The PDK used here is IHP SG13G2 with a modified .lib file: the timing, capacitance and power values were changed, while the .lef, .gds and wire RC files are unchanged. All results below are for the modified .lib, and differ from what the original PDK gives.

File: src/rtl/unary_mac_scheduler.sv
// unary_mac_scheduler: round-robin front end for one shared unary/binary MAC.
// One request is in flight at a time. It is accepted in IDLE, issued for a
// single cycle, then waited on under a watchdog. The result (or a timeout
// error) is held in RESP until the downstream side takes it.
module unary_mac_scheduler #(
    parameter int unsigned SIZE    = 3,
    parameter int unsigned NREQ    = 4,
    parameter int unsigned TIMEOUT = (1 << SIZE) + 4
) (
    input  logic                    clk,
    input  logic                    reset_n,
    input  logic [NREQ-1:0]         req_valid,
    input  logic [NREQ*SIZE-1:0]    req_a,
    input  logic [NREQ*SIZE-1:0]    req_b,
    input  logic [NREQ*SIZE-1:0]    req_c,
    output logic [NREQ-1:0]         req_accept,
    output logic                    mac_valid,
    output logic [SIZE-1:0]         mac_a,
    output logic [SIZE-1:0]         mac_b,
    output logic [SIZE-1:0]         mac_c,
    input  logic                    mac_ready,
    input  logic [2*SIZE-1:0]       mac_out,
    output logic                    rsp_valid,
    output logic [$clog2(NREQ)-1:0] rsp_id,
    output logic [2*SIZE-1:0]       rsp_out,
    output logic                    rsp_err,
    input  logic                    rsp_ready,
    output logic                    busy
);

    localparam int unsigned IDW = $clog2(NREQ);
    // Wide enough to hold TIMEOUT itself, the largest value the watchdog compares against.
    localparam int unsigned WDW = $clog2(TIMEOUT + 2);
    localparam logic [WDW-1:0] TimeoutCnt = WDW'(TIMEOUT);
    localparam logic [IDW-1:0] LastId     = IDW'(NREQ - 1);

    typedef enum logic [1:0] {StIdle, StIssue, StWait, StResp} state_e;

    state_e            state_q, state_d;
    logic [IDW-1:0]    ptr_q, ptr_d;
    logic [IDW-1:0]    id_q, id_d;
    logic [SIZE-1:0]   a_q, a_d;
    logic [SIZE-1:0]   b_q, b_d;
    logic [SIZE-1:0]   c_q, c_d;
    logic [WDW-1:0]    wdog_q, wdog_d;
    logic [2*SIZE-1:0] rsp_out_q, rsp_out_d;
    logic              rsp_err_q, rsp_err_d;

    logic              grant_found;
    logic [IDW-1:0]    grant_idx;
    logic [IDW-1:0]    cand;
    logic [WDW-1:0]    wdog_inc;

    // Round-robin pick: first asserted requester at or after ptr_q, wrapping.
    always_comb begin
        grant_found = 1'b0;
        grant_idx   = '0;
        cand        = '0;
        for (int unsigned k = 0; k < NREQ; k++) begin
            cand = IDW'((32'(ptr_q) + k) % NREQ);
            if (!grant_found && req_valid[cand]) begin
                grant_found = 1'b1;
                grant_idx   = cand;
            end
        end
    end

    // State and datapath registers; reset discards any in-flight request.
    always_ff @(posedge clk or negedge reset_n) begin
        if (!reset_n) begin
            state_q   <= StIdle;
            ptr_q     <= '0;
            id_q      <= '0;
            a_q       <= '0;
            b_q       <= '0;
            c_q       <= '0;
            wdog_q    <= '0;
            rsp_out_q <= '0;
            rsp_err_q <= 1'b0;
        end else begin
            state_q   <= state_d;
            ptr_q     <= ptr_d;
            id_q      <= id_d;
            a_q       <= a_d;
            b_q       <= b_d;
            c_q       <= c_d;
            wdog_q    <= wdog_d;
            rsp_out_q <= rsp_out_d;
            rsp_err_q <= rsp_err_d;
        end
    end

    assign wdog_inc = wdog_q + 1'b1;

    // Next-state and datapath updates.
    always_comb begin
        state_d   = state_q;
        ptr_d     = ptr_q;
        id_d      = id_q;
        a_d       = a_q;
        b_d       = b_q;
        c_d       = c_q;
        wdog_d    = wdog_q;
        rsp_out_d = rsp_out_q;
        rsp_err_d = rsp_err_q;
        unique case (state_q)
            StIdle: begin
                if (grant_found) begin
                    a_d     = req_a[grant_idx*SIZE +: SIZE];
                    b_d     = req_b[grant_idx*SIZE +: SIZE];
                    c_d     = req_c[grant_idx*SIZE +: SIZE];
                    id_d    = grant_idx;
                    state_d = StIssue;
                end
            end
            StIssue: begin
                // mac_ready is deliberately not looked at here; it may be stale.
                wdog_d  = '0;
                state_d = StWait;
            end
            StWait: begin
                // A completing MAC beats a watchdog expiring in the same cycle.
                if (mac_ready) begin
                    rsp_out_d = mac_out;
                    rsp_err_d = 1'b0;
                    state_d   = StResp;
                end else if (wdog_inc >= TimeoutCnt) begin
                    rsp_out_d = '0;
                    rsp_err_d = 1'b1;
                    state_d   = StResp;
                end else begin
                    wdog_d = wdog_inc;
                end
            end
            StResp: begin
                if (rsp_ready) begin
                    ptr_d   = (id_q == LastId) ? '0 : id_q + 1'b1;
                    state_d = StIdle;
                end
            end
            default: state_d = StIdle;
        endcase
    end

    // Outputs; the accept pulse is also gated by reset since it is combinational.
    always_comb begin
        req_accept = '0;
        if (reset_n && (state_q == StIdle) && grant_found) begin
            req_accept[grant_idx] = 1'b1;
        end
        mac_valid = (state_q == StIssue);
        mac_a     = a_q;
        mac_b     = b_q;
        mac_c     = c_q;
        rsp_valid = (state_q == StResp);
        rsp_id    = id_q;
        rsp_out   = rsp_out_q;
        rsp_err   = rsp_err_q;
        busy      = (state_q != StIdle);
    end

endmodule

File: config.mk
export PLATFORM = ihp-sg13g2
export DESIGN_NAME = unary_mac_scheduler
export DESIGN_NICKNAME = d
export VERILOG_FILES = /design/src/rtl/unary_mac_scheduler.sv
export SDC_FILE = /design/constraint.sdc
export NUM_CORES = 1
export LEC_CHECK = 0
export BUFFER_PORTS_ARGS = -buffer_cell sg13g2_buf_2
export CAP_MARGIN = 20
export CORE_UTILIZATION = 52
export CTS_CLUSTER_SIZE = 4
export DETAILED_ROUTE_END_ITERATION = 8
export GPL_ROUTABILITY_DRIVEN = 0
export GPL_TIMING_DRIVEN = 0
export LIB_FILES = /design/modified/sg13g2_stdcell_typ_1p20V_25C.lib
export PLACE_DENSITY = 0.91
export SLEW_MARGIN = 15
export SYNTH_ARGS = -nofsm -noshare
export SYNTH_HDL_FRONTEND = slang
export SYNTH_SLANG_ARGS = --single-unit
File: constraint.sdc
create_clock -name clk -period 3.15 [get_ports clk]
set_clock_uncertainty 0.15 [all_clocks]
set_input_delay 0.63 -clock clk [delete_from_list [all_inputs] [get_ports clk]]
set_output_delay 0.63 -clock clk [all_outputs]
set_load 0.01 [all_outputs]
File: ihp-sg13g2_excerpts/config.mk
# Some lines of ihp-sg13g2/config.mk
# The design's config.mk overrides what is set with ?=.
export DONT_USE_CELLS += \
sg13g2_lgcp_1 \
sg13g2_sighold \
sg13g2_slgcp_1 \
sg13g2_dfrbp_2
export IO_PLACER_V ?= Metal2
export IO_PLACER_H ?= Metal3
export MIN_ROUTING_LAYER    ?= Metal2
export MAX_ROUTING_LAYER    ?= Metal5
File: ihp-sg13g2_excerpts/tech.lef
# Some lines of ihp-sg13g2/lef/sg13g2_tech.lef
LAYER Metal1
  TYPE ROUTING ;
  DIRECTION HORIZONTAL ;
  PITCH 0.42 ;
  WIDTH 0.16 ;
END Metal1
LAYER Metal2
  TYPE ROUTING ;
  DIRECTION VERTICAL ;
  PITCH 0.48 ;
  WIDTH 0.20 ;
END Metal2
LAYER Metal3
  TYPE ROUTING ;
  DIRECTION HORIZONTAL ;
  PITCH 0.42 ;
  WIDTH 0.20 ;
END Metal3
LAYER Metal4
  TYPE ROUTING ;
  DIRECTION VERTICAL ;
  PITCH 0.48 ;
  WIDTH 0.20 ;
END Metal4
LAYER Metal5
  TYPE ROUTING ;
  DIRECTION HORIZONTAL ;
  PITCH 0.42 ;
  WIDTH 0.20 ;
END Metal5
# Some lines of ihp-sg13g2/lef/sg13g2_stdcell.lef
SITE CoreSite
  CLASS CORE ;
  SIZE 0.48 BY 3.78 ;
END CoreSite
File: ihp-sg13g2_excerpts/setRC.tcl
# Some lines of ihp-sg13g2/setRC.tcl
# Resistance in kohm and capacitance in pF, per um of wire. Final timing uses extracted values instead.
set_layer_rc -layer Metal2 -resistance 2.53519E-03 -capacitance 1.69121E-04
set_layer_rc -layer Metal3 -resistance 1.54329E-03 -capacitance 1.82832E-04
set_layer_rc -layer Metal4 -resistance 6.31424E-04 -capacitance 1.66454E-04
set_layer_rc -layer Metal5 -resistance 6.84051E-04 -capacitance 8.57431E-05
set_wire_rc -signal -resistance 2.07259E-03 -capacitance 1.73072E-04
set_wire_rc -clock -resistance 2.48603E-03 -capacitance 1.44812E-04
File: ihp-sg13g2_excerpts/modified/cells.lib
/* modified .lib (not the original values) */
/* An excerpt, not the whole library; the values are the modified ones that the flow read. It holds,
   for a selection of cell families, the type with the most total area after synthesis of the first
   run. It also covers part of the worst setup path after synthesis of the first run. Some of that
   path's arcs have their delay table, with only the index points near the path's slews and loads.
   Where several tables fit an arc's edges, the slowest sets its delay; tables that set no delay on
   this path are left out. The other tables are samples, cut to their first index points. Other
   cells, attributes and tables are omitted. */
/* /design/modified/sg13g2_stdcell_typ_1p20V_25C.lib (modified) */
library (sg13g2_stdcell_typ_1p20V_25C) {
  delay_model : table_lookup;
  capacitive_load_unit (1,pf);
  leakage_power_unit : "1pW";
  time_unit : "1ns";
  voltage_unit : "1V";
  input_threshold_pct_fall : 50;
  input_threshold_pct_rise : 50;
  nom_voltage : 1.2;
  output_threshold_pct_fall : 50;
  output_threshold_pct_rise : 50;
  slew_lower_threshold_pct_fall : 20;
  slew_lower_threshold_pct_rise : 20;
  slew_upper_threshold_pct_fall : 80;
  slew_upper_threshold_pct_rise : 80;
  power_lut_template (POWER_7x7ds1) {
    variable_1 : input_transition_time;
    variable_2 : total_output_net_capacitance;
  }
  lu_table_template (TIMING_DELAY_7x7ds1) {
    variable_1 : input_net_transition;
    variable_2 : total_output_net_capacitance;
  }
  power_lut_template (passive_POWER_7x1ds1) {
    variable_1 : input_transition_time;
  }
  cell (sg13g2_a21oi_1) {
    area : 9.072;
    cell_leakage_power : 58.3833;
    pin (Y) {
      direction : "output";
      function : "!((A1*A2)+B1)";
      max_capacitance : 0.3;
      internal_power () {
        related_pin : "B1";
        rise_power (POWER_7x7ds1) {
          index_1 ("0.0186, 0.0966, 0.174");
          index_2 ("0.001, 0.0234, 0.039");
          values ( \
            "0.00180792, 0.00216864, 0.00213536", \
            "0.00176, 0.00196801, 0.00200673", \
            "0.00188415, 0.00190629, 0.00195426" \
          );
        }
      }
    }
    pin (A1) {
      direction : "input";
      capacitance : 0.00400851;
      rise_capacitance : 0.00397127;
      fall_capacitance : 0.00404575;
    }
    pin (A2) {
      direction : "input";
      capacitance : 0.00405582;
      rise_capacitance : 0.00411744;
      fall_capacitance : 0.0039942;
    }
    pin (B1) {
      direction : "input";
      capacitance : 0.00382813;
      rise_capacitance : 0.0039219;
      fall_capacitance : 0.00373436;
    }
  }
  cell (sg13g2_a221oi_1) {
    area : 14.5152;
    pin (Y) {
      direction : "output";
      function : "!((A1*A2)+(B1*B2)+C1)";
      max_capacitance : 0.3;
      timing () {
        related_pin : "B1";
        timing_sense : negative_unate;
        timing_type : combinational;
        when : "(A1 * !A2 * B2 * !C1)";
        cell_rise (TIMING_DELAY_7x7ds1) {
          index_1 ("0.0186, 0.0966, 0.174");
          index_2 ("0.001, 0.0234");
          values ( \
            "0.101162, 0.314006", \
            "0.129431, 0.345507", \
            "0.150081, 0.373032" \
          );
        }
      }
    }
    pin (A1) {
      direction : "input";
      capacitance : 0.00394551;
      rise_capacitance : 0.00391186;
      fall_capacitance : 0.00397916;
    }
    pin (A2) {
      direction : "input";
      capacitance : 0.00399329;
      rise_capacitance : 0.00405751;
      fall_capacitance : 0.00392907;
    }
    pin (B1) {
      direction : "input";
      capacitance : 0.00388962;
      rise_capacitance : 0.00387856;
      fall_capacitance : 0.00390069;
    }
    pin (B2) {
      direction : "input";
      capacitance : 0.00401738;
      rise_capacitance : 0.00410338;
      fall_capacitance : 0.0039314;
    }
    pin (C1) {
      direction : "input";
      capacitance : 0.00379835;
      rise_capacitance : 0.00390138;
      fall_capacitance : 0.00369531;
    }
  }
  cell (sg13g2_and2_1) {
    area : 9.072;
    cell_leakage_power : 105.96;
    pin (X) {
      direction : "output";
      function : "(A*B)";
      max_capacitance : 0.3;
      timing () {
        related_pin : "A";
        timing_sense : positive_unate;
        timing_type : combinational;
        cell_rise (TIMING_DELAY_7x7ds1) {
          index_1 ("0.0186, 0.0966");
          index_2 ("0.001, 0.0234");
          values ( \
            "0.0914905, 0.186413", \
            "0.135912, 0.232178" \
          );
        }
      }
    }
    pin (A) {
      direction : "input";
      capacitance : 0.00350873;
      rise_capacitance : 0.00351123;
      fall_capacitance : 0.00350622;
    }
    pin (B) {
      direction : "input";
      capacitance : 0.00349985;
      rise_capacitance : 0.00357351;
      fall_capacitance : 0.00342618;
    }
  }
  cell (sg13g2_buf_8) {
    area : 23.5872;
    cell_leakage_power : 450.249;
    pin (X) {
      direction : "output";
      function : "A";
      max_capacitance : 2.4;
      timing () {
        related_pin : "A";
        timing_sense : positive_unate;
        timing_type : combinational;
        cell_rise (TIMING_DELAY_7x7ds1) {
          index_1 ("0.0186, 0.0966, 0.174, 0.3294, 0.6408");
          index_2 ("0.001, 0.1872");
          values ( \
            "0.0765424, 0.176334", \
            "0.12834, 0.229742", \
            "0.162038, 0.266131", \
            "0.210766, 0.320973", \
            "0.277951, 0.40125" \
          );
        }
      }
    }
    pin (A) {
      direction : "input";
      capacitance : 0.0116495;
      rise_capacitance : 0.011844;
      fall_capacitance : 0.0114549;
    }
  }
  cell (sg13g2_dfrbpq_1) {
    area : 48.9888;
    cell_leakage_power : 265.468;
    pin (Q) {
      direction : "output";
      function : "IQ";
      max_capacitance : 0.3;
      timing () {
        related_pin : "CLK";
        timing_sense : non_unate;
        timing_type : rising_edge;
        cell_rise (TIMING_DELAY_7x7ds1) {
          index_1 ("0.0186, 0.0966");
          index_2 ("0.001, 0.0234, 0.039");
          values ( \
            "0.275109, 0.389939, 0.466175", \
            "0.341234, 0.457076, 0.533516" \
          );
        }
      }
    }
    pin (CLK) {
      direction : "input";
      capacitance : 0.00315744;
      rise_capacitance : 0.00338506;
      fall_capacitance : 0.00289187;
      internal_power () {
        rise_power (passive_POWER_7x1ds1) {
          index_1 ("0.0186, 0.0966, 0.174");
          values ( \
            "0.0122619, 0.0118332, 0.0118625" \
          );
        }
      }
    }
    pin (D) {
      direction : "input";
      capacitance : 0.00161837;
      rise_capacitance : 0.00160686;
      fall_capacitance : 0.00162988;
    }
    pin (RESET_B) {
      direction : "input";
      capacitance : 0.00579879;
      rise_capacitance : 0.00581011;
      fall_capacitance : 0.00578935;
    }
    ff (IQ,IQN) {
      clear : "RESET_B'";
      clocked_on : "CLK";
      next_state : "D";
    }
  }
  cell (sg13g2_inv_1) {
    area : 5.4432;
    cell_leakage_power : 32.7617;
    pin (Y) {
      direction : "output";
      function : "!(A)";
      max_capacitance : 0.3;
      timing () {
        related_pin : "A";
        timing_sense : negative_unate;
        timing_type : combinational;
        cell_rise (TIMING_DELAY_7x7ds1) {
          index_1 ("0.0186, 0.0966, 0.174");
          index_2 ("0.001, 0.0234");
          values ( \
            "0.0238551, 0.0984804", \
            "0.0462067, 0.14776", \
            "0.0573728, 0.186795" \
          );
        }
      }
    }
    pin (A) {
      direction : "input";
      capacitance : 0.00338359;
      rise_capacitance : 0.00344466;
      fall_capacitance : 0.00332254;
    }
  }
  cell (sg13g2_mux2_1) {
    area : 18.144;
    cell_leakage_power : 133.023;
    pin (X) {
      direction : "output";
      function : "(!S*A0)+(S*A1)";
      max_capacitance : 0.3;
      timing () {
        related_pin : "A0";
        timing_sense : positive_unate;
        timing_type : combinational;
        cell_fall (TIMING_DELAY_7x7ds1) {
          index_1 ("0.0186, 0.0966");
          index_2 ("0.001, 0.0234");
          values ( \
            "0.0913543, 0.161319", \
            "0.121056, 0.192046" \
          );
        }
      }
    }
    pin (A0) {
      direction : "input";
      capacitance : 0.00328105;
      rise_capacitance : 0.00333115;
      fall_capacitance : 0.00323093;
    }
    pin (A1) {
      direction : "input";
      capacitance : 0.00340384;
      rise_capacitance : 0.00345374;
      fall_capacitance : 0.00335394;
    }
    pin (S) {
      direction : "input";
      capacitance : 0.00595937;
      rise_capacitance : 0.00601398;
      fall_capacitance : 0.00590476;
    }
  }
  cell (sg13g2_nand2_1) {
    area : 7.2576;
    cell_leakage_power : 47.9349;
    pin (Y) {
      direction : "output";
      function : "!(A*B)";
      max_capacitance : 0.3;
    }
    pin (A) {
      direction : "input";
      capacitance : 0.00305909;
      rise_capacitance : 0.0031033;
      fall_capacitance : 0.00301487;
    }
    pin (B) {
      direction : "input";
      capacitance : 0.00315681;
      rise_capacitance : 0.00328179;
      fall_capacitance : 0.00303181;
    }
  }
  cell (sg13g2_nand3_1) {
    area : 9.072;
    pin (Y) {
      direction : "output";
      function : "!(A*B*C)";
      max_capacitance : 0.3;
      timing () {
        related_pin : "B";
        timing_sense : negative_unate;
        timing_type : combinational;
        cell_fall (TIMING_DELAY_7x7ds1) {
          index_1 ("0.0186, 0.0966");
          index_2 ("0.001, 0.0234");
          values ( \
            "0.0527817, 0.186757", \
            "0.0785079, 0.220834" \
          );
        }
      }
    }
    pin (A) {
      direction : "input";
      capacitance : 0.00305256;
      rise_capacitance : 0.00309068;
      fall_capacitance : 0.00301443;
    }
    pin (B) {
      direction : "input";
      capacitance : 0.00319006;
      rise_capacitance : 0.0033018;
      fall_capacitance : 0.00307831;
    }
    pin (C) {
      direction : "input";
      capacitance : 0.00315792;
      rise_capacitance : 0.00328627;
      fall_capacitance : 0.00302958;
    }
  }
  cell (sg13g2_nor2_1) {
    area : 7.2576;
    pin (Y) {
      direction : "output";
      function : "!(A+B)";
      max_capacitance : 0.3;
      timing () {
        related_pin : "B";
        timing_sense : negative_unate;
        timing_type : combinational;
        cell_rise (TIMING_DELAY_7x7ds1) {
          index_1 ("0.0966, 0.174");
          index_2 ("0.001, 0.0234");
          values ( \
            "0.0571519, 0.199124", \
            "0.0692607, 0.23172" \
          );
        }
      }
    }
    pin (A) {
      direction : "input";
      capacitance : 0.00370963;
      rise_capacitance : 0.00367486;
      fall_capacitance : 0.0037444;
    }
    pin (B) {
      direction : "input";
      capacitance : 0.00356125;
      rise_capacitance : 0.00365118;
      fall_capacitance : 0.00347131;
    }
  }
  cell (sg13g2_nor2b_1) {
    area : 9.072;
    cell_leakage_power : 82.0625;
    pin (Y) {
      direction : "output";
      function : "!(A+!B_N)";
      max_capacitance : 0.3;
      internal_power () {
        related_pin : "B_N";
        rise_power (POWER_7x7ds1) {
          index_1 ("0.0186, 0.0966");
          index_2 ("0.001, 0.0234");
          values ( \
            "0.00475877, 0.00494119", \
            "0.0046501, 0.0048836" \
          );
        }
      }
    }
    pin (A) {
      direction : "input";
      capacitance : 0.00356665;
      rise_capacitance : 0.0036568;
      fall_capacitance : 0.00347649;
    }
    pin (B_N) {
      direction : "input";
      capacitance : 0.00276443;
      rise_capacitance : 0.00280128;
      fall_capacitance : 0.0027276;
    }
  }
  cell (sg13g2_o21ai_1) {
    area : 9.072;
    cell_leakage_power : 119.042;
    pin (Y) {
      direction : "output";
      function : "!((A1+A2)*B1)";
      max_capacitance : 0.3;
      timing () {
        related_pin : "A1";
        timing_sense : negative_unate;
        timing_type : combinational;
        cell_rise (TIMING_DELAY_7x7ds1) {
          index_1 ("0.0186, 0.0966, 0.174");
          index_2 ("0.001, 0.0234");
          values ( \
            "0.0721888, 0.241517", \
            "0.102976, 0.276515", \
            "0.122995, 0.306466" \
          );
        }
      }
    }
    pin (A1) {
      direction : "input";
      capacitance : 0.00445045;
      rise_capacitance : 0.00457272;
      fall_capacitance : 0.00432817;
    }
    pin (A2) {
      direction : "input";
      capacitance : 0.00440959;
      rise_capacitance : 0.00465635;
      fall_capacitance : 0.00416283;
    }
    pin (B1) {
      direction : "input";
      capacitance : 0.00423671;
      rise_capacitance : 0.0043555;
      fall_capacitance : 0.00411792;
    }
  }
  cell (sg13g2_or2_1) {
    area : 9.072;
    cell_leakage_power : 60.8944;
    pin (X) {
      direction : "output";
      function : "(A+B)";
      max_capacitance : 0.3;
      timing () {
        related_pin : "A";
        timing_sense : positive_unate;
        timing_type : combinational;
        cell_rise (TIMING_DELAY_7x7ds1) {
          index_1 ("0.0186, 0.0966, 0.174");
          index_2 ("0.001, 0.0234, 0.039");
          values ( \
            "0.0620034, 0.134575, 0.182351", \
            "0.102883, 0.176031, 0.223865", \
            "0.129247, 0.20335, 0.25114" \
          );
        }
      }
    }
    pin (A) {
      direction : "input";
      capacitance : 0.00301187;
      rise_capacitance : 0.00300035;
      fall_capacitance : 0.00302339;
    }
    pin (B) {
      direction : "input";
      capacitance : 0.00280249;
      rise_capacitance : 0.00286573;
      fall_capacitance : 0.00273923;
    }
  }
  cell (sg13g2_xnor2_1) {
    area : 14.5152;
    cell_leakage_power : 185.029;
    pin (Y) {
      direction : "output";
      function : "!(A^B)";
      max_capacitance : 0.3;
      timing () {
        related_pin : "A";
        timing_sense : non_unate;
        timing_type : combinational;
        cell_rise (TIMING_DELAY_7x7ds1) {
          index_1 ("0.0186, 0.0966, 0.174");
          index_2 ("0.001, 0.0234, 0.039");
          values ( \
            "0.0609236, 0.208785, 0.309509", \
            "0.0917703, 0.244813, 0.345944", \
            "0.110933, 0.275931, 0.377936" \
          );
        }
      }
    }
    pin (A) {
      direction : "input";
      capacitance : 0.00550935;
      rise_capacitance : 0.00554188;
      fall_capacitance : 0.00547683;
    }
    pin (B) {
      direction : "input";
      capacitance : 0.00498654;
      rise_capacitance : 0.00500742;
      fall_capacitance : 0.00496567;
    }
  }
}
The following results are with the modified .lib, not the original.
; ---- Use of the excerpt's cells after synthesis of the first run
[synth_cells_by_type]
columns = cell, n, total_area_um2
row1 = dfrbpq_1, 26, 1273.7
row2 = nor2b_1, 21, 190.5
row3 = a21oi_1, 18, 163.3
row4 = a221oi_1, 11, 159.7
row5 = nor2_1, 18, 130.6
row6 = mux2_1, 5, 90.7
row7 = o21ai_1, 10, 90.7
row8 = inv_1, 15, 81.6
row9 = buf_8, 3, 70.8
row10 = nand2_1, 8, 58.1
row11 = and2_1, 4, 36.3
row12 = or2_1, 2, 18.1
row13 = xnor2_1, 1, 14.5
row14 = nand3_1, 1, 9.1
row15 = other types (11), 29, 344.4
row16 = all cells, 172, 2732.2

; ---- Cell delays on the worst setup path before layout of the first run
; No wires, ideal clock.
[synth_launch]
path_kind = input-to-output
input_arrival_ns = 0.6300
[synth_path_arcs]
columns = cell, arc, edge_in_out, input_slew_ns, load_pF, arc_delay_ns
row1 = mux2_1, A0 to X, fall to fall, 0.0000, 0.0039, 0.0933
row2 = a221oi_1, B1 to Y, fall to rise, 0.0351, 0.0118, 0.2105
row3 = buf_8, A to X, rise to rise, 0.2288, 0.0763, 0.2222
row4 = buf_8, A to X, rise to rise, 0.0798, 0.0462, 0.1417
row5 = nand3_1, B to Y, rise to fall, 0.0529, 0.0069, 0.1006
row6 = nor2_1, B to Y, fall to rise, 0.1064, 0.0100, 0.1168
[synth_capture]
arrival_ns = 1.5150
t_required_ns = 2.3700
slack_ns = 0.8550

The following results are with the modified .lib, not the original.
==> qor.txt, run 1 <==
Clock Path Buffers -> 2
Worst-Skew Late Latency -> 0.29 ns
Standard-cell rows -> 18
P_leak -> 72.0 nW
Clk pwr share -> 9.6%
Hold Path Stages -> 2
Syn nets -> 222
Metal3 Wirelength -> 3010 um
N_diodes -> 0
Main flop type after synthesis -> dfrbpq_1
Critical Path RT -> 2.37 ns
Fin crit share -> 95.0%
Antenna violations before repair -> 0
# hold bufs at CTS -> 0
Area share of the leading cell type in the synthesized netlist -> 46.6%
Register area share after synthesis -> 46.6%
Multi-input gate area -> 0.00124 sq mm
DRC viols -> 0
Hold Startpoint -> rsp_err
Initial DRC Count -> 120
Post-layout util -> 73.2%
Fmax -> 334 MHz
CP Data Arrival Time -> 2.21 ns
Combinational share of power -> 39.6%
Port bufs -> 74
Final worst path period need -> 2.99 ns
Design internal power -> 0.00112 W
Final slew viol count -> 0
Register share of total power -> 50.7%
R2r startpoint -> ptr_q[1]
CTS tree -> done
CP Capture Type -> output port
CTS HTree Levels -> 2
Die width -> 107 um
Top cells by count, synth -> dfrbpq_1 (26), nor2b_1 (21), a21oi_1 (18), nor2_1 (18), inv_1 (15)
Metal4 routed WL -> 116 um
Total global routing overflow -> 0
Net Switching -> 0.000460 W
FF-to-FF path depth -> 8
Syn Inst Count -> 172
Post-Synthesis Cell Area -> 0.00273 sq mm
Layout area overhead -> 31.2%
Worst Max-Slew Pin Slew -> 0.343 ns
Post-DR vias/cell -> 5.69
First-pass GRT wire length -> 9840 um
Die span in y -> 107 um
Worst setup SP type -> primary input
Setup TNS -> 0 ns
Cell type with the largest total area after synthesis -> dfrbpq_1
Hold Fails Final Rpt -> 0
Top-count cell post-synth -> dfrbpq_1
# setup viols final -> 0
Ratio of total power to cell area -> 440 mW/mm^2
Synth top area cells -> dfrbpq_1 (47%), nor2b_1 (7.0%), a21oi_1 (6.0%), a221oi_1 (5.8%), nor2_1 (4.8%)
Drt pass-1 iters -> 4
Post-synthesis average cell area -> 15.9 sq um
Root buf cell -> buf_4
Layout cell share with drive strength beyond 1 -> 33.6%
Reg2reg end -> mac_a[0]
Fill count -> 236
Hold Path Sink -> rsp_err
Yosys warning count -> 1
Num CTS Buffers -> 5
Hold/Removal Path Class -> reg2reg
CP Class -> in2out
Largest net degree at the start of global routing -> 9
DRT Wirelength -> 6270 um
Vias after detailed routing -> 1507
Status -> finished clean
Number of global-route vias before repair -> 1565
Unrepaired setup endpoints after global routing -> false
Metal2 WL -> 3140 um
Max-fanout violation count -> 0
I/O pin cnt -> 75
FF+latch count, synth -> 26
Tapcells -> 0
Clock transition at path regs -> 0.07 ns
# clock sinks -> 26
Worst relative slew slack -> 86.3%
Die area -> 0.0116 sq mm
GRT Overall Usage -> 7.92%
Total power -> 0.00158 W
Core ar. -> 0.00490 sq mm
Switch share -> 29.2%
Max-cap viol count -> 0
FF/Latch Area -> 0.00128 sq mm
Routed Antenna Nets -> 0
Initial core utilization -> 55.8%
Final net count -> 315
Worst-path fanout max -> 8
Worst ir drop on vdd -> 10.9 mV
Reg2Reg Setup Slack -> 0.82 ns
Synth cell types -> 25
DR WL/cell -> 23.7 um
Post-DP HPWL -> 5210 um
routing by layer:
| layer | up-vias | GRT usage (%) | part of all wire (%) |
|---|---|---|---|
| Metal4 | 0 | 0 | 1.8 |
| Metal3 | 28 | 13.0 | 48 |
| Metal2 | 664 | 19.5 | 50 |
| Metal1 | 815 | - | - |
| Metal5 | - | 0 | 0 |
worst max-delay path, stage by stage:
cell	delay, ns
buf_2	0.10
mux2_1	0.12
a221oi_1	0.25
buf_8	0.19
buf_4	0.21
buf_8	0.15
buf_2	0.20
nand3_1	0.14
nor2_1	0.08
buf_2	0.13
kinds of logic after synthesis:
| family | after synthesis | synth area share [%] |
|---|---|---|
| xor gates and xnor gates | 2 | 1.06 |
| buffers and inverters | 22 | 8.04 |
| AOI/OAI and AO/OA | 50 | 19.8 |
| and+or+nand+nor | 67 | 21.1 |
| muxes | 5 | 3.32 |
| DFF | 26 | 46.6 |
registers in the layout (all words and copies together) (netlist names):
name     count
mac_b        3
rsp_err      1
state_q      2
ptr_q        2
mac_c        3
wdog_q       4
rsp_out      6
mac_a        3
rsp_id       2
power by group through the flow:
stage / clock network (W) / logic, W / registers, W
after floorplan: 0 / 0.000366 / 0.000814
after global placement: 0 / 0.000588 / 0.000805
after detailed placement: 0 / 0.000625 / 0.000807
after CTS: 0.000156 / 0.000627 / 0.000799
after global routing: 0.000169 / 0.000684 / 0.000813
final: 0.000152 / 0.000625 / 0.000799
cell usage in the layout (no fill, tap or decap), drive strengths merged:
| master | netlist | final |
|---|---|---|
| nor4 | 2 | 2 |
| o21ai | 10 | 10 |
| or2 | 2 | 2 |
| xor2 | 1 | 1 |
| nor3 | 3 | 3 |
| nand2 | 8 | 8 |
| a221oi | 11 | 11 |
| nand2b | 4 | 4 |
| nor2b | 21 | 21 |
| and2 | 4 | 4 |
| nor2 | 19 | 19 |
| nand3 | 1 | 1 |
| a21oi | 20 | 20 |
| a21o | 1 | 1 |
| a22oi | 8 | 8 |
| mux2 | 5 | 5 |
| dfrbpq | 26 | 26 |
| buf | 7 | 98 |
| inv | 15 | 17 |
| xnor2 | 1 | 1 |
| nand3b | 3 | 3 |
layout make-up:
class                           count  area share [%]
Sequential cell                    26            35.6
Inverter                           15            2.28
Buffer                              7            3.85
Multi-Input combinational cell    124            34.6
Clock inverter                      2           0.304
Clock buffer                        5            2.02
Timing Repair Buffer               86            21.4
repair_timing:
| action | 4_1_cts | 5_1_grt |
|---|---|---|
| gates resized for setup | 2 | 2 |
| setup buffers | 0 | 0 |
| setup endpoints to repair | 4 | 4 |
| endpoints found under the hold margin | 0 | 0 |
| pin swaps | 0 | 1 |
worst max path at each step:
| stage | to | from | cells after the start | slack, ns |
|---|---|---|---|---|
| after floorplan | req_accept[1] | req_valid[0] | 6 | 0.85 |
| after global placement | req_accept[1] | req_valid[2] | 8 | 0.55 |
| after detailed placement | req_accept[1] | req_valid[2] | 10 | -0.26 |
| after CTS | req_accept[1] | ptr_q[1] | 9 | 0.03 |
| after global routing | req_accept[3] | ptr_q[1] | 9 | 0.01 |
| final | req_accept[1] | req_valid[2] | 10 | 0.16 |
through the flow:
stage / std cells / setup slack [ns] / hold WS [ns] / instance area, sq um
2_1_floorplan: 172 / 0.855 / 0.306 / 2730
3_3_place_gp: 246 / 0.550 / 0.322 / 3400
3_5_place_dp: 258 / -0.264 / 0.327 / 3490
4_1_cts: 265 / 0.0348 / 0.361 / 3580
5_1_grt: 265 / 0.0149 / 0.395 / 3590
6_report: 265 / 0.157 / 0.355 / 3590
Note: power is estimated with default switching activity, not from simulation.
==> run 2, diff against run 1 <==
==> constraint.sdc (replaced) <==
create_clock -name clk -period 3.15 [get_ports clk]
set_clock_uncertainty 0.15 [all_clocks]
set_input_delay 0.63 -clock clk [delete_from_list [all_inputs] [get_ports clk]]
set_output_delay 0.63 -clock clk [all_outputs]
set_load 0.02 [all_outputs]
The following results are with the modified .lib, not the original.
==> run 2 against run 1 <==
  * First-iteration DRC count is 5.8% lower
  * Total power is 3.2% higher
  * Flip-flop and latch count stayed put
  * Critical path depth stayed put
  * Combinational power is 8.0% higher
  * Count of clock-buffer cells in the layout stayed put
  * Utilization is 0.11 points higher
  * Cell area is 0.15% higher
  * Cell count stayed put
  * Die area stayed put
  * Register-to-register slack hardly changed
  * Setup slack better by 0.026 ns
==> qor.txt, run 2 (same netlist as run 1, synthesis figures left out) <==
Critical Path RT -> 2.37 ns (about the same)
# setup viols final -> 0 (unchanged)
Final worst path period need -> 2.97 ns (-0.0261 ns)
Status -> finished clean
DRC viols -> 0 (unchanged)
Dpl cells -> 258 (unchanged)
Post-DR vias/cell -> 5.68 (-0.20%)
Metal2 WL -> 3140 um (about the same)
CTS tree -> done
Largest net degree at the start of global routing -> 9 (unchanged)
Fmax -> 337 MHz (+0.88%)
Post-route setup slack -> 0.183 ns (+0.0261 ns)
CP Data Arrival Time -> 2.19 ns (-0.02 ns)
Hold Path Sink -> rsp_err
I/O pin cnt -> 75 (unchanged)
Setup TNS -> 0 ns (unchanged)
Worst ir drop on vdd -> 11.5 mV (+5.5%)
FF-to-FF path depth -> 8 (unchanged)
Reg2reg end -> mac_a[0]
Worst-path fanout max -> 8 (unchanged)
Worst slack, placed -> -0.285 ns (-0.0213 ns)
P_leak -> 71.8 nW (-0.26%)
Max-cap viol count -> 0 (unchanged)
Most common cell after layout, fill and taps aside -> buf_2
Metal3 Wirelength -> 3010 um (-0.17%)
Total global routing overflow -> 0 (unchanged)
Routed Antenna Nets -> 0 (unchanged)
Ratio of total power to cell area -> 453 mW/mm^2 (+3.0%)
Final net count -> 315 (unchanged)
Worst Max-Slew Pin Slew -> 0.342 ns (-0.000966 ns)
Hold/Removal Path Class -> reg2reg
CP Capture Type -> output port
Die width -> 107 um (unchanged)
DR WL/cell -> 23.6 um (-0.19%)
Initial DRC Count -> 113 (-5.8%)
Non-Filler Instances -> 265 (unchanged)
Metal4 routed WL -> 111 um (-4.3%)
Metal2 Use GR -> 19.5% (unchanged)
Fin crit share -> 94.2% (-0.83 points)
GRT Overall Usage -> 7.92% (unchanged)
Num CTS Buffers -> 5 (unchanged)
Most used routing layer -> Metal2
Die area -> 0.0116 sq mm (unchanged)
Hold Startpoint -> rsp_err
CTS HTree Levels -> 2 (unchanged)
Number of global-route vias before repair -> 1565 (unchanged)
Grt Metal4 use -> 0% (unchanged)
Port bufs -> 74 (unchanged)
Core ar. -> 0.00490 sq mm (unchanged)
Antenna violations before repair -> 0 (unchanged)
Total power -> 0.00163 W (+3.2%)
CP Class -> in2out
# clock sinks -> 26 (unchanged)
Post-DP HPWL -> 5210 um (unchanged)
Standard-cell rows -> 18 (unchanged)
Layout cell share with drive strength beyond 1 -> 33.6% (unchanged)
Worst setup SP type -> primary input
Vias after detailed routing -> 1504 (-0.20%)
Unrepaired setup endpoints after global routing -> false
Post-CTS Setup Repair Bufs -> 0 (unchanged)
Initial core utilization -> 55.8% (unchanged)
Drt pass-1 iters -> 4 (unchanged)
Clock transition at path regs -> 0.07 ns (about the same)
DRT Wirelength -> 6260 um (-0.19%)
Most frequent cells in the layout -> buf_2 (74), dfrbpq_1 (25), nor2b_1 (21)
R2r startpoint -> ptr_q[1]
Max-fanout violation count -> 0 (unchanged)
Layout area overhead -> 31.4%
Hold Fails Final Rpt -> 0 (unchanged)
Clock Path Buffers -> 2 (unchanged)
Tapcells -> 0 (unchanged)
First-pass GRT wire length -> 9840 um (unchanged)
Hold Path Stages -> 2 (unchanged)
Root buf cell -> buf_4
Worst relative slew slack -> 86.4% (about the same)
Reg2Reg Setup Slack -> 0.82 ns (about the same)
Metal3 Usage GRT -> 13.0% (unchanged)
Worst Hold Slack -> 0.355 ns (+0.00000300 ns)
Die span in y -> 107 um (unchanged)
Worst-Skew Late Latency -> 0.29 ns (about the same)
Max reg flops -> 6 (unchanged)
Final slew viol count -> 0 (unchanged)
N_diodes -> 0 (unchanged)
-- run 2: changes by cell type in the layout (fill, tap and decap cells not counted) --
| cell | delta |
|---|---|
| buf_2 | -1 |
| buf_4 | +1 |
-- run 2: final cells by class --
cell class	count	area, sq um
Buffer	7	138
Clock buffer	5	72.6
Clock inverter	2	10.9
Fill cell	236	1310
Inverter	15	81.6
Multi-Input combinational cell	124	1240
Sequential cell	26	1280
Timing Repair Buffer	86	773
-- run 2: worst max path at each step --
stage / start / endpoint / depth (start not counted)
after global routing: ptr_q[1] / req_accept[3] / 9
after detailed placement: req_valid[2] / req_accept[1] / 10
after CTS: ptr_q[1] / req_accept[1] / 9
after global placement: req_valid[2] / req_accept[1] / 8
after floorplan: req_valid[0] / req_accept[1] / 6
final: req_valid[2] / req_accept[1] / 10
-- run 2: stage by stage --
step / util [%] / cell area [sq um]
after global routing: 73.3 / 3590
after floorplan: - / 2730
final: 73.3 / 3590
after global placement: 69.5 / 3400
after CTS: 73.0 / 3580
after detailed placement: 71.3 / 3490
-- run 2: metal layers --
metal   part of all wire (%)  vias up
Metal1                     -      815
Metal2                    50      665
Metal5                     0        -
Metal3                    48       24
Metal4                   1.8        0
-- run 2: critical path, stage by stage --
cell and delay, ns:
buf_2 0.10, mux2_1 0.12, a221oi_1 0.25, buf_8 0.19, buf_4 0.21, buf_8 0.15
buf_4 0.17, nand3_1 0.12, nor2_1 0.08, buf_2 0.16
-- run 2: power by group --
group	switching (W)	internal [W]	total [W]
clock network	0.0000746	0.0000775	0.000152
logic	0.000355	0.000320	0.000675
registers	0.0000760	0.000723	0.000799
-- run 2: repair_timing --
action / in CTS / in global routing
setup endpoints to repair: 4 / 4
gates resized for setup: 2 / 3
pin swaps: 0 / 1
gates cloned: 0 / 0
hold buffers: 0 / 0
==> run 3, diff against run 2 <==
--- a/config.mk
+++ b/config.mk
@@ -13,6 +13,7 @@
 export GPL_ROUTABILITY_DRIVEN = 0
 export GPL_TIMING_DRIVEN = 0
 export LIB_FILES = /design/modified/sg13g2_stdcell_typ_1p20V_25C.lib
+export MAX_ROUTING_LAYER = Metal4
 export PLACE_DENSITY = 0.91
 export SLEW_MARGIN = 15
 export SYNTH_ARGS = -nofsm -noshare
The following results are with the modified .lib, not the original.
==> run 3 against run 2 <==
  * Utilization fell by 0.11 points
  * Combinational power fell by 0.6%
  * Register-to-register slack barely moved
  * Fmax fell by 1.6%
  * Flip-flop and latch count did not move
  * Global-route usage rose by 3.1 points
  * Largest cell class unchanged
  * Highest routed layer unchanged
==> qor.txt, run 3 (same netlist as run 1, synthesis figures left out) <==
Critical path's slowest cell -> a221oi_1
CP Class -> in2out
Initial core utilization -> 55.8% (unchanged)
Crit-path max cell delay -> 0.25 ns (about the same)
Top delay family on crit path -> buffers and inverters
Total global routing overflow -> 0 (unchanged)
Combinational share of power -> 41.4% (about the same)
R2r startpoint -> ptr_q[1]
Max-fanout violation count -> 0 (unchanged)
Reg2Reg Setup Slack -> 0.82 ns (about the same)
Clk pwr share -> 9.4% (about the same)
I/O pin cnt -> 75 (unchanged)
Switch share -> 31.1% (about the same)
Hold Startpoint -> rsp_err
Tapcells -> 0 (unchanged)
CP Capture Type -> output port
Final slew viol count -> 0 (unchanged)
Design internal power -> 0.00112 W (-0.23%)
Critical Path Sink -> req_accept[1]
Clock transition at path regs -> 0.07 ns (about the same)
Crit path top cell by count -> buf_2
Ratio of total power to cell area -> 453 mW/mm^2 (about the same)
# setup viols final -> 0 (unchanged)
Worst-Skew Late Latency -> 0.29 ns (about the same)
First-pass GRT wire length -> 9820 um (-0.15%)
Most common cell after layout, fill and taps aside -> buf_2
Post-route setup slack -> 0.135 ns (-0.0479 ns)
CP Buf/Inv Count -> 6 (unchanged)
Metal3 Wirelength -> 3020 um (+0.30%)
Worst Max-Slew Pin Slew -> 0.347 ns (+0.00475 ns)
Register share of total power -> 49.2% (about the same)
Die area -> 0.0116 sq mm (unchanged)
# clock sinks -> 26 (unchanged)
Metal2 WL -> 3070 um (-2.2%)
Die width -> 107 um (unchanged)
Clock Path Buffers -> 2 (unchanged)
Largest net degree at the start of global routing -> 9 (unchanged)
Post-DR vias/cell -> 5.77 (+1.6%)
Final net count -> 315 (unchanged)
Worst relative slew slack -> 86.2% (-0.19 points)
Net Switching -> 0.000505 W (-0.13%)
Status -> finished clean
P_leak -> 72.0 nW (+0.26%)
Initial DRC Count -> 112 (-0.88%)
Worst slack, placed -> -0.285 ns (unchanged)
Core ar. -> 0.00490 sq mm (unchanged)
Unrepaired setup endpoints after global routing -> false
Layout area overhead -> 31.2%
Root buf cell -> buf_4
Worst setup SP type -> primary input
Hold/Removal Path Class -> reg2reg
Fmax -> 332 MHz (-1.6%)
Vias after detailed routing -> 1528 (+1.6%)
Routed Antenna Nets -> 0 (unchanged)
CTS HTree Levels -> 2 (unchanged)
Worst-path fanout max -> 8 (unchanged)
CTS tree -> done
Reg2reg end -> mac_a[0]
Top Layer Used -> Metal4
Max reg flops -> 6 (unchanged)
Most frequent cells in the layout -> buf_2 (75), dfrbpq_1 (25), nor2b_1 (21)
Number of global-route vias before repair -> 1575 (+0.64%)
Critical Path RT -> 2.37 ns (about the same)
Worst Hold Slack -> 0.356 ns (+0.000203 ns)
Stages on the worst setup path -> 10 (unchanged)
CP Data Arrival Time -> 2.24 ns (+0.05 ns)
Post-DP HPWL -> 5210 um (unchanged)
Worst ir drop on vdd -> 11.2 mV (-2.1%)
Num CTS Buffers -> 5 (unchanged)
Hold Fails Final Rpt -> 0 (unchanged)
Drt pass-1 iters -> 4 (unchanged)
Antenna violations before repair -> 0 (unchanged)
Final worst path period need -> 3.02 ns (+0.0479 ns)
N_diodes -> 0 (unchanged)
Metal4 routed WL -> 175 um (+58%)
Port bufs -> 74 (unchanged)
Layout cell share with drive strength beyond 1 -> 33.6% (unchanged)
DRT Wirelength -> 6260 um (about the same)
DR WL/cell -> 23.6 um (about the same)
Hold Path Stages -> 2 (unchanged)
Worst path cell trace -> buf_2 -> mux2_1 -> a221oi_1 -> buf_8 -> buf_4 -> buf_8 -> buf_2 -> nand3_1 -> nor2_1 -> buf_2
Fin crit share -> 95.7% (+1.5 points)
FF-to-FF path depth -> 8 (unchanged)
CP startpoint -> req_valid[2]
DRC viols -> 0 (unchanged)
Die span in y -> 107 um (unchanged)
Max-cap viol count -> 0 (unchanged)
Standard-cell rows -> 18 (unchanged)
GRT Overall Usage -> 11.0% (+3.1 points)
## run 3: cell count changes in the layout (fill, tap and decap cells not counted)
cell	change
buf_2	+1
buf_4	-1
## run 3: worst reg2reg max path, stage delays in order, from the launching register on
cell      delay [ns]
dfrbpq_2        0.38
mux2_1          0.17
a221oi_1        0.25
buf_8           0.19
buf_4           0.21
buf_16          0.15
buf_1           0.25
a21oi_1         0.16
a221oi_1        0.17
## run 3: how the worst min path moves through the flow
stage	slack, ns	endpoint
3_5_place_dp	0.33	rsp_err
6_report	0.36	rsp_err
4_1_cts	0.36	rsp_err
3_3_place_gp	0.32	rsp_err
2_1_floorplan	0.31	ptr_q[0]
5_1_grt	0.39	mac_b[0]
## run 3: per-layer routing
| metal | vias to the layer above | GRT usage (%) |
|---|---|---|
| Metal3 | 35 | 12.9 |
| Metal5 | - | - |
| Metal2 | 679 | 19.4 |
| Metal4 | 0 | 0 |
| Metal1 | 814 | - |
## run 3: timing repair
action,in CTS,in global routing
hold buffers,0,0
cloned,0,0
setup buffers,0,0
setup endpoints to repair,4,4
resized for setup,2,2
pin swaps,0,1
## run 3: final cells by class
class                           count  area (sq um)
Buffer                              7           138
Clock buffer                        5          72.6
Clock inverter                      2          10.9
Fill cell                         236          1310
Inverter                           15          81.6
Multi-Input combinational cell    124          1240
Sequential cell                    26          1280
Timing Repair Buffer               86           767
## run 3: power by group through the flow
stage | combinational, W | clock (W) | sequential (W)
after floorplan | 0.000373 | 0 | 0.000854
after global placement | 0.000635 | 0 | 0.000805
after detailed placement | 0.000673 | 0 | 0.000807
after CTS | 0.000675 | 0.000156 | 0.000799
after global routing | 0.000731 | 0.000169 | 0.000813
final | 0.000671 | 0.000153 | 0.000799
## run 3: stage by stage
| stage | instances | power (W) | area (sq um) | util, % | TNS, ns |
|---|---|---|---|---|---|
| 5_1_grt | 265 | 0.00171 | 3590 | 73.2 | 0 |
| 4_1_cts | 265 | 0.00163 | 3580 | 73.0 | 0 |
| 2_1_floorplan | 172 | 0.00123 | 2730 | - | 0 |
| 3_5_place_dp | 258 | 0.00148 | 3490 | 71.3 | -1.01 |
| 3_3_place_gp | 246 | 0.00144 | 3400 | 69.5 | 0 |
| 6_report | 265 | 0.00162 | 3590 | 73.2 | 0 |
